**src/rtl/ls_result_queue_pkg.sv**
```systemverilog
// Shared types and default widths for the load/store result queue.
package ls_result_queue_pkg;

    localparam int XLEN      = 32;
    localparam int ARN_WIDTH = 5;
    localparam int RRN_WIDTH = 6;

    typedef struct packed {
        logic [XLEN-1:0]      result;
        logic [ARN_WIDTH-1:0] arn;
        logic [RRN_WIDTH-1:0] rrn;
        logic                 fault;
    } ls_result_t;

    function automatic int count_width(input int depth);
        return $clog2(depth) + 1;
    endfunction

endpackage

```
**src/rtl/ls_result_queue_result_fifo_core.sv**
```systemverilog
// Generic DEPTH-entry ring buffer of ls_result_t with head/tail pointers and a separate count.
module result_fifo_core
    import ls_result_queue_pkg::*;
#(
    parameter int DEPTH = 4,
    localparam int PTR_W = $clog2(DEPTH),
    localparam int CNT_W = PTR_W + 1
) (
    input  logic             clk_i,
    input  logic             rst_ni,
    input  logic             clear_i,
    input  logic             push_i,
    input  logic             pop_i,
    input  ls_result_t       wdata_i,
    output ls_result_t       rdata_o,
    output logic             full_o,
    output logic             empty_o,
    output logic [CNT_W-1:0] count_o
);

    ls_result_t       mem_q [DEPTH];
    logic [PTR_W-1:0] head_q, head_d;
    logic [PTR_W-1:0] tail_q, tail_d;
    logic [CNT_W-1:0] count_q, count_d;
    logic             do_push, do_pop;

    assign full_o  = (count_q == CNT_W'(DEPTH));
    assign empty_o = (count_q == '0);
    assign count_o = count_q;
    assign rdata_o = mem_q[head_q];

    // Full/empty gating here keeps the count within [0, DEPTH] whatever the caller asks for.
    assign do_push = push_i && !full_o && !clear_i;
    assign do_pop  = pop_i && !empty_o && !clear_i;

    always_comb begin
        head_d  = head_q;
        tail_d  = tail_q;
        count_d = count_q;
        if (clear_i) begin
            head_d  = '0;
            tail_d  = '0;
            count_d = '0;
        end else begin
            if (do_push) tail_d = tail_q + PTR_W'(1);
            if (do_pop)  head_d = head_q + PTR_W'(1);
            count_d = count_q + CNT_W'(do_push) - CNT_W'(do_pop);
        end
    end

    always_ff @(posedge clk_i or negedge rst_ni) begin
        if (!rst_ni) begin
            head_q  <= '0;
            tail_q  <= '0;
            count_q <= '0;
        end else begin
            head_q  <= head_d;
            tail_q  <= tail_d;
            count_q <= count_d;
        end
    end

    always_ff @(posedge clk_i) begin
        if (do_push) mem_q[tail_q] <= wdata_i;
    end

endmodule

```
**src/rtl/ls_result_queue.sv**
```systemverilog
// Load/store result queue feeding the CDB arbiter: request while non-empty, drive CDB on grant.
// Optional zero-latency empty-queue bypass enabled by defining LS_RESULT_BYPASS_EN.
module ls_result_queue #(
    parameter int DEPTH     = 4,
    parameter int XLEN      = ls_result_queue_pkg::XLEN,
    parameter int ARN_WIDTH = ls_result_queue_pkg::ARN_WIDTH,
    parameter int RRN_WIDTH = ls_result_queue_pkg::RRN_WIDTH
) (
    input  logic                       i_clock,
    input  logic                       i_reset_n,
    input  logic                       i_clear,
    input  logic                       i_valid,
    input  logic [XLEN-1:0]            i_result,
    input  logic [ARN_WIDTH-1:0]       i_arn,
    input  logic [RRN_WIDTH-1:0]       i_rrn,
    input  logic                       i_fault,
    output logic                       o_ready,
    output logic                       o_get_bus,
    input  logic                       i_bus_granted,
    output logic                       o_cdb_valid,
    output logic [XLEN-1:0]            o_cdb_result,
    output logic [ARN_WIDTH-1:0]       o_cdb_arn,
    output logic [RRN_WIDTH-1:0]       o_cdb_rrn,
    output logic                       o_cdb_fault,
    output logic                       o_full,
    output logic                       o_empty,
    output logic [$clog2(DEPTH):0]     o_count
);

    import ls_result_queue_pkg::*;

    ls_result_t wr_entry, head_entry, cdb_entry;
    logic       bypass;
    logic       push;

    assign wr_entry = '{result: i_result, arn: i_arn, rrn: i_rrn, fault: i_fault};

    result_fifo_core #(
        .DEPTH (DEPTH)
    ) u_fifo (
        .clk_i   (i_clock),
        .rst_ni  (i_reset_n),
        .clear_i (i_clear),
        .push_i  (push),
        .pop_i   (i_bus_granted),
        .wdata_i (wr_entry),
        .rdata_o (head_entry),
        .full_o  (o_full),
        .empty_o (o_empty),
        .count_o (o_count)
    );

    // o_ready looks only at registered count, so a grant can never open a slot in the same cycle.
    assign o_ready = !o_full;

`ifdef LS_RESULT_BYPASS_EN
    assign bypass    = o_empty && i_valid && i_bus_granted && !i_clear;
    assign o_get_bus = !o_empty || i_valid;
`else
    assign bypass    = 1'b0;
    assign o_get_bus = !o_empty;
`endif

    assign push = i_valid && !bypass;

    // Head stays valid until the edge, so a grant during a clear still drives the CDB.
    always_comb begin
        o_cdb_valid = 1'b0;
        cdb_entry   = '0;
        if (i_bus_granted && !o_empty) begin
            o_cdb_valid = 1'b1;
            cdb_entry   = head_entry;
        end else if (bypass) begin
            o_cdb_valid = 1'b1;
            cdb_entry   = wr_entry;
        end
    end

    assign o_cdb_result = cdb_entry.result;
    assign o_cdb_arn    = cdb_entry.arn;
    assign o_cdb_rrn    = cdb_entry.rrn;
    assign o_cdb_fault  = cdb_entry.fault;

`ifndef SYNTHESIS
    a_enq_while_full: assert property (@(posedge i_clock) disable iff (!i_reset_n)
        !(i_valid && o_full && !i_clear))
        else $warning("ls_result_queue: protocol warning, i_valid while full, input dropped");

    a_cdb_implies_req: assert property (@(posedge i_clock) disable iff (!i_reset_n)
        o_cdb_valid |-> o_get_bus);
`endif

endmodule

```
**config.mk**
```make
export PLATFORM = ihp-sg13g2
export DESIGN_NAME = ls_result_queue
export DESIGN_NICKNAME = d
export VERILOG_FILES = /design/src/rtl/ls_result_queue_pkg.sv /design/src/rtl/ls_result_queue_result_fifo_core.sv /design/src/rtl/ls_result_queue.sv
export SDC_FILE = /design/constraint.sdc
export NUM_CORES = 1
export LEC_CHECK = 0
export ABC_AREA = 1
export BUFFER_PORTS_ARGS = -buffer_cell sg13g2_buf_2
export CORE_MARGIN = 30
export CORE_UTILIZATION = 30
export DETAILED_ROUTE_END_ITERATION = 8
export PLACE_DENSITY = 0.52
export SYNTH_ARGS = -nofsm -noshare
export SYNTH_HDL_FRONTEND = slang
export SYNTH_SLANG_ARGS = --single-unit
```
**constraint.sdc**
```tcl
create_clock -name i_clock -period 1.3 [get_ports i_clock]
set_input_delay 0.065 -clock i_clock [delete_from_list [all_inputs] [get_ports i_clock]]
set_output_delay 0.065 -clock i_clock [all_outputs]
set_load 0.05 [all_outputs]
```
* After elaboration in Yosys (flattened, before gate mapping) *
Memories as Yosys holds them, arrays and structs flattened.
Cells that the tools add are included.
Widths: inputs -> output; s select.

cells by class
  $add $sub $neg = 4
  eq/ne operators = 1
  mux-type cells = 9
  reductions and logical operators = 10

operators by type and width
  cell                 number
  $mux 44              1
  $mux 2               4
  $add 2x1->2 const B  2
  $logic_and 1x1->1    4
  $reduce_bool 2->1    2
  $add 3x1->3          1
  $eq 3x3->1 const B   1
  $logic_not 1->1      3
  $logic_not 3->1      1
  $mux 1               3
  $mux 3               1
  $sub 3x1->3          1

storage, ports and cells
  register bits after elaboration = 7
  RAM bits = 176
  bits of input ports = 49
  output and inout bits = 52
  logic and storage cells = 28
  memories kept = 1

memories
  name          words  width  read ports  clocked after Yosys merged registers in  write ports  line                                    RTL
  u_fifo.mem_q  4      44     1           0                                        1            ls_result_queue_result_fifo_core.sv:21  ls_result_t mem_q [DEPTH];

* Depth between registers and ports, before layout *
Gate-level depths: netlist (run 1).

  word-level depth = 7
  mapped depth = 9
  mapped depth without buffers = 8

* Cells and area by module *
Synthesis (run 1) repeated with hierarchy kept, for this count alone.

second synthesis, totals
  cell total of the unflattened synthesis = 971
  area total of the unflattened synthesis = 16006.8 um^2

by module, submodules not included
  module            instances  cells each  area an instance (um^2)  seq. area each (um^2)
  result_fifo_core  1          918         15228.4                  8965.0
  ls_result_queue   1          53          778.4                    0.0

* Least setup slack after synthesis (run 1) *
No wires, ideal clock.

  path kind = reg-to-output
  start = reg u_fifo.count_q[1] (netlist: u_fifo.count_o[1])
  end = out o_cdb_result[10]
  data arrival time = 1710 ps
  required time = 1235 ps
  setup slack = -475 ps
  cell stages (with the launch flop) = 9
  path buffers = 2
  cells stage by stage = dfrbpq_1 -> inv_4 -> nand2_2 -> nor2_1 -> nor2_1 -> inv_1 -> buf_4 -> buf_4 -> a21oi_1

on the way
  cells in the longest elaborated chain, start to end = 4

ends and longest elaborated chain
  item                    line                                    RTL
  start, declared         ls_result_queue_result_fifo_core.sv:24  logic [CNT_W-1:0] count_q, count_d;
  start signal, assigned  ls_result_queue_result_fifo_core.sv:59  count_q <= count_d;
  $logic_not 3->1         ls_result_queue_result_fifo_core.sv:28  assign empty_o = (count_q == '0);
  via o_empty             ls_result_queue.sv:26                   output logic o_empty,
  $logic_not 1->1         ls_result_queue.sv:70                   if (i_bus_granted && !o_empty) begin
  $logic_and 1x1->1       ls_result_queue.sv:70
  $mux 44                 ls_result_queue.sv:70
  end, declared           ls_result_queue.sv:21                   output logic [XLEN-1:0] o_cdb_result,

The timed path passes the listed nets, and every way through them passes these cells.

* Final worst setup path (run 1) *
  start = reg u_fifo.head_q[0]
  end = out o_cdb_result[21]

on the way
  cells in the longest elaborated chain, start to end = 2

ends and longest elaborated chain
  item                    line                                    RTL
  start, declared         ls_result_queue_result_fifo_core.sv:22  logic [PTR_W-1:0] head_q, head_d;
  start signal, assigned  ls_result_queue_result_fifo_core.sv:53  head_q <= '0;
  start signal, assigned  ls_result_queue_result_fifo_core.sv:57  head_q <= head_d;
  $mem_v2 4x44            --
  $mux 44                 ls_result_queue.sv:70

No other way between the ends.

==> results of run 1 <==
## layout make-up
type,count,area [um^2],area share
Inverter,100,588,0.0253
Clock inverter,9,49.0,0.00211
Timing Repair Buffer,295,4820,0.207
Tie cell,176,1280,0.0549
Sequential cell,183,8970,0.386
Multi-Input combinational cell,653,6040,0.260
Clock buffer,50,1510,0.0650
## power breakdown
part | internal, mW | total [mW] | switching (mW)
clock | 3.68 | 5.47 | 1.79
sequential | 10.7 | 11.4 | 0.693
combinational | 3.62 | 7.24 | 3.62
total | 18.0 | 24.1 | 6.10
## tightest hold or removal path, stage by stage
cell and delay, ns:
buf_2 0.06, nand4_1 0.10, nand2_1 0.09, nand2_1 0.05, o21ai_1 0.05
## placed cells by master, fill, tap and decap left out, drive strengths merged
| master | instances |
|---|---|
| nand2 | 185 |
| xor2 | 1 |
| inv | 109 |
| nor2 | 4 |
| nand4 | 3 |
| mux2 | 1 |
| dfrbpq | 183 |
| nor2b | 2 |
| dlygate4sd3 | 47 |
| nand3 | 49 |
| nand2b | 89 |
| nor3 | 2 |
| a21oi | 91 |
| tiehi | 176 |
| xnor2 | 1 |
| buf | 298 |
| o21ai | 225 |
## registers in the layout (all words and copies together) (netlist names)
signal	cells
u_fifo.tail_q	2
u_fifo.head_q	2
u_fifo.mem_q	176
u_fifo.count_o	3
## kinds of logic (layout without fill, tap and decap cells)
family                    after synthesis  in the layout
muxes                                   1              1
AOI/OAI and AO/OA                     316            316
and+or+nand+nor                       334            334
other                                   1            176
DFF                                   183            183
buffers and inverters                 174            454
xor gates and xnor gates                2              2
## worst paths after layout
kind | cells past startpoint | startpoint | end
setup / recovery | 7 | u_fifo.head_q[0] | o_cdb_result[21]
hold / removal | 5 | i_bus_granted | u_fifo.count_o[0]
setup reg to reg | 10 | u_fifo.count_o[0] | u_fifo.mem_q[3][17]
hold reg to reg | 2 | u_fifo.mem_q[2][19] | u_fifo.mem_q[2][19]
max in group asynchronous | 2 | i_reset_n | u_fifo.tail_q[0]
min in group asynchronous | 2 | i_reset_n | u_fifo.count_o[1]
## timing repair
| item | 4_1_cts | 5_1_grt |
|---|---|---|
| setup endpoints to repair | 52 | 85 |
| setup buffers | 16 | 5 |
| hold buffers | 47 | 0 |
| pin swaps | 45 | 32 |
| gates cloned | 0 | 0 |
| endpoints found under the hold margin | 188 | 0 |
| gates resized for setup | 232 | 22 |
## metrics by stage
stage	utilization	cell area, um^2	setup TNS [ns]	instances	hold slack, ns
detailed placement	0.351	18800	-0.256	1341	0.276
finish	0.434	23200	-0.00215	1466	0.0845
CTS	0.429	23000	-1.03	1463	0.0550
global route	0.434	23200	-3.56	1466	0.0892
global placement	0.351	18800	0	1337	0.272
floorplan	-	18000	-4.24	1186	0.124
## metal layers
metal,wire [um],part of all wire,track usage,up-vias
Metal5,0,0,0,-
Metal2,18400,0.54,0.121,3249
Metal1,-,-,-,4177
Metal4,211,0.0062,0.000299,0
Metal3,15400,0.45,0.0901,45
==> impl_summary.txt, run 1 <==
----------------------------------------------------
[Status]
  Outcome ... finished, violations left
  Violated checks ... max-fanout violations, negative setup slack

[Synth]
  Warnings, synthesis ... 1
  Fraction of synthesized cell area in xor and xnor cells ... 0.00179
  Area fraction in compound gates after synthesis ... 0.177
  Mux share of post-synthesis cell area ... 0.00112
  Avg Cell Area, Syn ... 16.1 um^2
  Primary FF master, synth ... dfrbpq_1
  Cell taking the most area after synthesis ... dfrbpq_1
  Post-Synthesis Cell Area ... 0.0163 mm^2
  Yosys top cell area share ... 0.552
  Commonest cells post-synth ... o21ai_1 (225), dfrbpq_1 (183), nand2_1 (182)
  Register bit count reported by yosys ... 183
  Most frequent cell after synthesis ... o21ai_1
  Dominant combinational cell family by area after synthesis ... compound AO/OA/AOI/OAI gates
  Post-synthesis instance total ... 1,011
  Sequential fraction of the synthesis area ... 0.552
  Yosys cell types ... 24
  Fraction of the mapped netlist area in simple logic gates ... 0.166
  Main area contributors after synthesis ... dfrbpq_1 (55%), o21ai_1 (13%), nand2_1 (8.1%)

[Floorplan]
  Initial Util ... 0.303
  Placeable Area ... 0.0536 mm^2
  Die outline area ... 0.0857 mm^2
  Die width ... 293 um
  Num rows ... 61
  IO Pins ... 101
  Vertical extent of the die ... 293 um
  Tap cells ... 0

[GRT]
  Pin count of the biggest net entering global routing ... 17
  Global-route wire length before repair ... 52.2 mm
  Aggregate global routing overflow ... 0
  Number of antenna violations at the first check in global routing ... 0
  Number of global-route vias before repair ... 7,996
  GRT Overall Usage ... 0.0523

[Clock tree]
  Count of H-tree levels built during CTS ... 5
  Clock sinks ... 183
  CTS tree ... done
  Total clock buffers created by CTS ... 49
  Worst skew pair latency ... 0.37 ns
  Register clock-pin slew on the reported worst setup and hold paths ... 0.03 ns
  Maximum count of clock buffers along a single path ... 3
  Clock Tree Root ... buf_8

[Timing]
  Crit share post-route ... 1.00
  Min cycle time layout ... 1.30 ns
  Peak Freq ... 768 MHz
  Hold violation total from the final report ... 0
  RSZ-0062 raised after global routing ... yes
  Number of setup violations in the final report ... 1
  Pins over their fanout limit ... 1
  Pin slew with the least headroom to its limit ... 0.288 ns
  Final number of max-transition violations ... 0
  Slew HR ... 0.885
  Setup skew after layout ... 0.00384 ns
  Final worst setup slack ... -0.00215 ns

[Setup path]
  Critical Path Sink Type ... output pin
  Critical path's top delay family ... buffers and inverters
  CP startpoint kind ... register
  Biggest fanout along the worst timing path ... 8
  Buffers and inverters on the worst path ... 4
  Type of the worst setup path ... register to output pin
  Flop-to-flop setup slack ... 0.11 ns
  Required time of the critical path ... 1.24 ns
  Peak per-stage delay on the critical path ... 0.23 ns
  Slowest CP cell ... dfrbpq_2
  Crit path DAT ... 1.24 ns
  Crit-path cells ... inv_8 -> buf_16 -> buf_2 -> nand2b_1 -> nand3_1 -> a21oi_2 -> buf_8

[Detailed routing]
  Number of detailed-route iterations in the first pass ... 4
  Detailed-route wire length per cell ... 23.2 um
  DRT antenna net count ... 0
  DRC violations left ... 0
  Drt via density ... 5.10
  Total via count after detailed routing ... 7,471
  Number of DRC markers after the initial detailed-route iteration ... 197
  Final wirelength ... 33.9 mm

[Layout]
  Share of layout cells above drive strength 1 ... 0.222
  Layout filler cell count ... 3,288
  Count of antenna diodes in the layout ... 0
  Post-layout nets ... 1,507
  Area delta synth->final ... 43.1%

[Placed design]
  Pre-CTS WS ... -0.0386 ns
  Hpwl dp ... 25.8 mm
  GP Congestion ... 0.510
  Count of input and output buffers ... 100

[Power and ir drop]
  Total power divided by cell area ... 1040 mW/mm^2
  Lkg Pwr ... 2070 nW
  Design Power ... 24.1 mW
  Worst vdd rail ir drop ... 12.8 mV

[Hold path]
  Kind of path behind the tightest hold check ... input port to register

[Run]
  Maximum capacitance violations ... 0

----------------------------------------------------
Note: power is estimated with default switching activity, not from simulation.
==> run 2: changes to the inputs <==
==> constraint.sdc (replaced) <==
create_clock -name i_clock -period 1.3 [get_ports i_clock]
set_input_delay 0.195 -clock i_clock [delete_from_list [all_inputs] [get_ports i_clock]]
set_output_delay 0.195 -clock i_clock [all_outputs]
set_load 0.05 [all_outputs]
==> run 2 against run 1 <==
  * The flow still finishes with violations (max-fanout violations, negative setup slack)
  * Global-route usage hardly changed
  * Setup slack worse by 0.13 ns
  * Sequential share of layout area is 1.1 points higher
  * Register-to-register slack worse by 0.04 ns
  * Sequential power hardly changed
  * Via count is 0.29% lower
  * Maximum frequency is 9.4% lower
  * Critical path depth is 2 higher
  * Cell count is 2.3% lower
  * Largest power group unchanged
  * Highest routed layer unchanged
==> impl_summary.txt, run 2 (synthesis results as in run 1) <==
----------------------------------------------------
[Layout]
  Highest-count cells in the layout ignoring fill and taps ... o21ai_1 (225), nand2_1 (182), dfrbpq_1 (178)
  Count of antenna diodes in the layout ... 0 (unchanged)
  Share of layout cells above drive strength 1 ... 0.233 (+0.0114)
  Most common cell after layout, fill and taps aside ... o21ai_1
  Post-layout nets ... 1,474 (-2.2%)
  Area of the multi-input gates ... 0.00598 mm^2 (-0.87%)
  Number of flip-flops under the largest register name ... 176 (unchanged)
  Sequential cell area in the final layout ... 0.00897 mm^2 (about the same)
  Final design utilization ... 0.423 (-0.0114)
  Non-Filler Cell Area, Final ... 0.0226 mm^2 (-2.6%)
  Area delta synth->final ... 39.3%
  Final Instance Count excl. Fillers ... 1,433 (-2.3%)
  Register with the highest flop count ... u_fifo.mem_q
  Layout filler cell count ... 3,333 (+1.4%)

[GRT]
  Global-route wire length before repair ... 51.7 mm (-0.93%)
  GRT Overall Usage ... 0.0521 (-0.000133)
  Aggregate global routing overflow ... 0 (unchanged)
  Number of global-route vias before repair ... 7,740 (-3.2%)
  Number of antenna violations at the first check in global routing ... 0 (unchanged)
  Pin count of the biggest net entering global routing ... 17 (unchanged)

[Status]
  Outcome ... finished, violations left
  Violated checks ... max-fanout violations, negative setup slack

[Timing]
  Slew HR ... 0.919 (+0.0342)
  Pins over their fanout limit ... 1 (unchanged)
  Number of setup violations in the final report ... 44 (+43)
  Crit share post-route ... 1.11 (+0.104)
  RSZ-0062 raised after global routing ... yes
  Sum Neg Setup Slack ... -5.04 ns (-5.04 ns)
  Final number of max-transition violations ... 0 (unchanged)
  Hold violation total from the final report ... 0 (unchanged)
  Final worst setup slack ... -0.137 ns (-0.135 ns)
  Min cycle time layout ... 1.44 ns (+0.135 ns)
  Peak Freq ... 696 MHz (-9.4%)
  Setup skew after layout ... 0.00584 ns (+0.00200 ns)
  Worst hold slack ... 0.0616 ns (-0.0230 ns)
  Pin slew with the least headroom to its limit ... 0.202 ns (-0.0857 ns)

[Power and ir drop]
  Worst vdd rail ir drop ... 16.4 mV (+29%)
  Total power divided by cell area ... 1070 mW/mm^2 (+2.7%)
  Design Power ... 24.1 mW (about the same)
  Lkg Pwr ... 2100 nW (+1.2%)

[Clock tree]
  CTS tree ... done
  Register clock-pin slew on the reported worst setup and hold paths ... 0.03 ns (about the same)
  Clock Tree Root ... buf_8
  Total clock buffers created by CTS ... 49 (unchanged)
  Maximum count of clock buffers along a single path ... 3 (unchanged)
  Worst skew pair latency ... 0.37 ns (about the same)
  Clock sinks ... 183 (unchanged)
  Count of H-tree levels built during CTS ... 5 (unchanged)

[Placed design]
  GP Congestion ... 0.495 (-2.9%)
  Standard cell area after detailed placement ... 0.0190 mm^2 (+0.83%)
  Hpwl dp ... 25.8 mm (about the same)
  Count of placed standard cells including taps ... 1,346 (+0.37%)
  Pre-CTS WS ... 0.0762 ns (+0.115 ns)
  Count of input and output buffers ... 100 (unchanged)

[Detailed routing]
  Number of detailed-route iterations in the first pass ... 4 (unchanged)
  Sum of routed wire segments on Metal2 ... 18.6 mm (+1.4%)
  DRC violations left ... 0 (unchanged)
  Routed length on Metal4 ... 289 um (+37%)
  Final wirelength ... 34.2 mm (+0.90%)
  Detailed-route wire length per cell ... 23.9 um (+3.2%)
  Metal3 wire length ... 15.3 mm (-0.22%)
  Drt via density ... 5.20 (+2.0%)
  DRT antenna net count ... 0 (unchanged)
  Highest Signal Layer ... Metal4
  Total via count after detailed routing ... 7,449 (-0.29%)
  Number of DRC markers after the initial detailed-route iteration ... 230 (+17%)

[Setup path]
  Crit-path cells ... inv_4 -> nand2_2 -> nor2_2 -> nor2_2 -> inv_4 -> buf_16 -> buf_16 -> a21oi_2 -> buf_8
  Crit path DAT ... 1.24 ns (about the same)
  Type of the worst setup path ... register to output pin
  CP startpoint kind ... register
  Biggest fanout along the worst timing path ... 5 (-3)
  Buffers and inverters on the worst path ... 5 (+1)
  Critical path's top delay family ... buffers and inverters
  Slowest CP cell ... dfrbpq_2
  Worst Setup SP ... u_fifo.count_o[1]
  Required time of the critical path ... 1.11 ns (-0.13 ns)
  Peak per-stage delay on the critical path ... 0.19 ns (-0.04 ns)
  FF-to-FF Start ... u_fifo.count_o[1]
  Critical Path Sink Type ... output pin

[Run]
  Maximum capacitance violations ... 0 (unchanged)

[Floorplan]
  Die width ... 293 um (unchanged)
  Die outline area ... 0.0857 mm^2 (unchanged)
  IO Pins ... 101 (unchanged)
  Tap cells ... 0 (unchanged)
  Num rows ... 61 (unchanged)
  Vertical extent of the die ... 293 um (unchanged)
  Initial Util ... 0.303 (unchanged)
  Placeable Area ... 0.0536 mm^2 (unchanged)

[Hold path]
  HP Start ... i_rrn[4]
  Kind of path behind the tightest hold check ... input port to register

----------------------------------------------------
[run 2: report_power, final]
| group | total [mW] | switching (mW) | internal (mW) |
|---|---|---|---|
| Clock | 5.52 | 1.84 | 3.68 |
| Combinational | 7.17 | 3.60 | 3.57 |
| Sequential | 11.4 | 0.720 | 10.7 |
[run 2: what timing repair did]
action / 4_1_cts / 5_1_grt
hold buffers: 1 / 0
endpoints found under the setup margin: 45 / 80
setup buffers: 15 / 19
pin swaps: 27 / 27
hold endpoints to repair: 1 / 0
gates resized for setup: 186 / 52
[run 2: area by class of cell]
class                           instances  area share
Multi-Input combinational cell        653       0.264
Clock inverter                          9     0.00216
Tie cell                              176      0.0564
Inverter                              100      0.0260
Clock buffer                           50      0.0668
Timing Repair Buffer                  262       0.188
Sequential cell                       183       0.396
[run 2: final timing paths]
check,to,slack [ns],cells past startpoint
setup reg to reg,u_fifo.mem_q[1][30],0.07,11
hold reg to reg,u_fifo.mem_q[1][16],0.28,2
hold / removal,u_fifo.mem_q[3][5],0.06,3
max in group asynchronous,u_fifo.head_q[1],1.19,1
min in group asynchronous,u_fifo.count_o[2],0.09,1
setup / recovery,o_cdb_result[24],-0.14,9
[run 2: per-layer routing]
| metal | GRT usage | vias to the layer above |
|---|---|---|
| Metal5 | 0 | - |
| Metal4 | 0.000848 | 0 |
| Metal3 | 0.0872 | 58 |
| Metal2 | 0.124 | 3287 |
| Metal1 | - | 4104 |
[run 2: tightest hold or removal path: stages]
cell	delay, ns
buf_2	0.06
inv_1	0.08
o21ai_1	0.07
==> run 3: changes to the inputs <==
Settings changed: CELL_PAD_IN_SITES_DETAIL_PLACEMENT from default to 0, CELL_PAD_IN_SITES_GLOBAL_PLACEMENT from default to 1, MAX_ROUTING_LAYER from default to Metal4, PLACE_DENSITY 0.52 to 0.61.
==> run 3 against run 2 <==
  * The run still ends with max-fanout violations, negative setup slack unresolved
  * Largest cell class unchanged
  * Via count is 2.2% lower
  * Global-route usage rose by 1.9 points
  * Highest routed layer unchanged
  * Sequential power about the same
==> impl_summary.txt, run 3 (synthesis results as in run 1) <==
----------------------------------------------------
[Power and ir drop]
  Net switching power of the design ... 6.00 mW (-2.6%)
  Lkg Pwr ... 2110 nW (+0.85%)
  Worst vdd rail ir drop ... 12.9 mV (-22%)
  Int Pwr ... 17.8 mW (-1.2%)
  Switching share of power ... 0.252 (-0.00277)
  Total power divided by cell area ... 1070 mW/mm^2 (+0.11%)
  Flop pwr share ... 0.481 (+0.007)
  Clock share of power ... 0.233 (+0.004)
  Combinational share of power ... 0.287 (-0.010)

[Floorplan]
  Placeable Area ... 0.0536 mm^2 (unchanged)
  Die width ... 293 um (unchanged)
  Initial Util ... 0.303 (unchanged)
  Num rows ... 61 (unchanged)
  Die outline area ... 0.0857 mm^2 (unchanged)
  Vertical extent of the die ... 293 um (unchanged)
  Tap cells ... 0 (unchanged)
  IO Pins ... 101 (unchanged)

[Timing]
  RSZ-0062 raised after global routing ... yes
  Peak Freq ... 697 MHz (+0.24%)
  Slew HR ... 0.897 (-0.0224)
  Crit share post-route ... 1.10 (-0.00263)
  Number of setup violations in the final report ... 44 (unchanged)
  Pins over their fanout limit ... 1 (unchanged)
  Min cycle time layout ... 1.43 ns (-0.00342 ns)
  Hold violation total from the final report ... 0 (unchanged)
  Pin slew with the least headroom to its limit ... 0.258 ns (+0.0561 ns)
  Setup skew after layout ... 0.00836 ns (+0.00251 ns)
  Final number of max-transition violations ... 0 (unchanged)
  Final worst setup slack ... -0.134 ns (+0.00342 ns)

[Setup path]
  Crit path DAT ... 1.24 ns (about the same)
  Required time of the critical path ... 1.11 ns (about the same)
  Critical Path Sink Type ... output pin
  Critical path's most frequent cell ... buf_8
  Crit-path cells ... inv_4 -> buf_8 -> buf_8 -> buf_2 -> a21oi_1 -> o21ai_1 -> a21oi_2 -> buf_8
  Critical path's top delay family ... buffers and inverters
  Slowest CP cell ... dfrbpq_2
  Biggest fanout along the worst timing path ... 8 (+3)
  Peak per-stage delay on the critical path ... 0.21 ns (+0.02 ns)
  CP startpoint kind ... register
  Buffers and inverters on the worst path ... 5 (unchanged)
  Type of the worst setup path ... register to output pin

[GRT]
  Number of global-route vias before repair ... 7,832 (+1.2%)
  GRT Overall Usage ... 0.0707 (+0.0186)
  Aggregate global routing overflow ... 0 (unchanged)
  Pin count of the biggest net entering global routing ... 17 (unchanged)
  Number of antenna violations at the first check in global routing ... 0 (unchanged)
  Global-route wire length before repair ... 51.1 mm (-1.2%)

[Clock tree]
  Worst skew pair latency ... 0.37 ns (about the same)
  Clock Tree Root ... buf_8
  CTS tree ... done
  Total clock buffers created by CTS ... 49 (unchanged)
  Count of H-tree levels built during CTS ... 5 (unchanged)
  Maximum count of clock buffers along a single path ... 3 (unchanged)
  Clock sinks ... 183 (unchanged)
  Register clock-pin slew on the reported worst setup and hold paths ... 0.03 ns (about the same)

[Detailed routing]
  Routed length on Metal4 ... 160 um (-45%)
  Drt via density ... 5.08 (-2.2%)
  Number of DRC markers after the initial detailed-route iteration ... 176 (-23%)
  Number of detailed-route iterations in the first pass ... 6 (+2)
  Detailed-route wire length per cell ... 23.1 um (-3.5%)
  Total via count after detailed routing ... 7,284 (-2.2%)
  Final wirelength ... 33.1 mm (-3.5%)
  Sum of routed wire segments on Metal2 ... 17.9 mm (-3.7%)
  DRC violations left ... 0 (unchanged)
  Metal3 wire length ... 15.0 mm (-2.4%)
  DRT antenna net count ... 0 (unchanged)

[Status]
  Outcome ... finished, violations left
  Violated checks ... max-fanout violations, negative setup slack

[Layout]
  Most common cell after layout, fill and taps aside ... o21ai_1
  Final design utilization ... 0.416 (-0.00698)
  Number of flip-flops under the largest register name ... 176 (unchanged)
  Count of antenna diodes in the layout ... 0 (unchanged)
  Highest-count cells in the layout ignoring fill and taps ... o21ai_1 (225), nand2_1 (182), dfrbpq_1 (178)
  Area delta synth->final ... 37.0%
  Register with the highest flop count ... u_fifo.mem_q
  Non-Filler Cell Area, Final ... 0.0223 mm^2 (-1.7%)
  Post-layout nets ... 1,473 (-0.068%)
  Layout filler cell count ... 3,331 (-0.060%)
  Share of layout cells above drive strength 1 ... 0.226 (-0.00698)

[Run]
  Maximum capacitance violations ... 0 (unchanged)

[Placed design]
  Count of input and output buffers ... 100 (unchanged)
  Hpwl dp ... 25.2 mm (-2.2%)
  GP Congestion ... 0.626 (+27%)
  Standard cell area after detailed placement ... 0.0190 mm^2 (+0.18%)

[Hold path]
  Kind of path behind the tightest hold check ... input port to register

----------------------------------------------------
[run 3: changes by cell type in the layout (fill, tap and decap cells not counted)]
cell | before | now
buf_4 | 17 | 33
inv_4 | 5 | 6
inv_8 | 1 | 0
buf_1 | 62 | 64
inv_2 | 3 | 1
a21oi_2 | 66 | 60
inv_1 | 100 | 102
buf_16 | 38 | 29
a21oi_1 | 25 | 31
buf_8 | 108 | 102
buf_2 | 86 | 83
[run 3: worst paths after layout]
check,startpoint,to,slack [ns],cells after the start
max,u_fifo.head_q[0],o_cdb_result[3],-0.13,8
min,i_result[26],u_fifo.mem_q[0][38],0.05,3
max reg2reg,u_fifo.count_o[1],u_fifo.mem_q[1][9],0.12,10
min reg2reg,u_fifo.mem_q[0][18],u_fifo.mem_q[0][18],0.28,2
max in group asynchronous,i_reset_n,u_fifo.tail_q[1],1.20,1
min in group asynchronous,i_reset_n,u_fifo.count_o[2],0.08,1
[run 3: final cells by class]
class / count / area, um^2 / share of cell area
Timing Repair Buffer: 261 / 3920 / 0.176
Tie cell: 176 / 1280 / 0.0574
Clock buffer: 51 / 1520 / 0.0682
Sequential cell: 183 / 8970 / 0.403
Inverter: 100 / 579 / 0.0260
Multi-Input combinational cell: 653 / 5950 / 0.267
Clock inverter: 9 / 49.0 / 0.00220
[run 3: worst register-to-register path: stages, from the launching register on]
cell and delay [ns]:
dfrbpq_2 0.20, inv_4 0.03, buf_1 0.07, nand3_1 0.06
nand2_2 0.07, inv_4 0.04, nand4_1 0.13, buf_8 0.13
buf_4 0.10, buf_2 0.13, o21ai_1 0.11
[run 3: power groups by stage]
stage	registers (mW)	clock network [mW]	logic, mW
after CTS	11.4	5.64	6.51
after detailed placement	11.5	0	5.39
after global routing	11.6	5.91	7.48
after floorplan	11.3	0	3.95
after global placement	11.5	0	5.34
final	11.4	5.53	6.81
[run 3: routing by layer]
layer	vias to the layer above	global-route usage	part of all wire
Metal2	3139	0.121	0.54
Metal3	31	0.0868	0.45
Metal5	-	-	0
Metal1	4114	-	-
Metal4	0	0	0.0048
[run 3: per-stage QoR]
step	hold WS, ns	setup slack [ns]	instances	setup TNS (ns)	total power [mW]
after floorplan	0.254	-0.107	1186	-7.47	15.3
after global placement	0.275	0.0714	1351	0	16.8
after detailed placement	0.278	0.0628	1351	0	16.9
after CTS	0.0186	-0.186	1422	-6.96	23.6
after global routing	0.00806	-0.248	1433	-9.68	25.0
final	0.0499	-0.134	1433	-4.67	23.8
[run 3: what timing repair did]
item / in CTS / in global routing
setup buffers: 10 / 13
setup endpoints to repair: 45 / 83
resized for setup: 153 / 60
hold buffers: 1 / 0
endpoints found under the hold margin: 1 / 0
pin swaps: 19 / 28
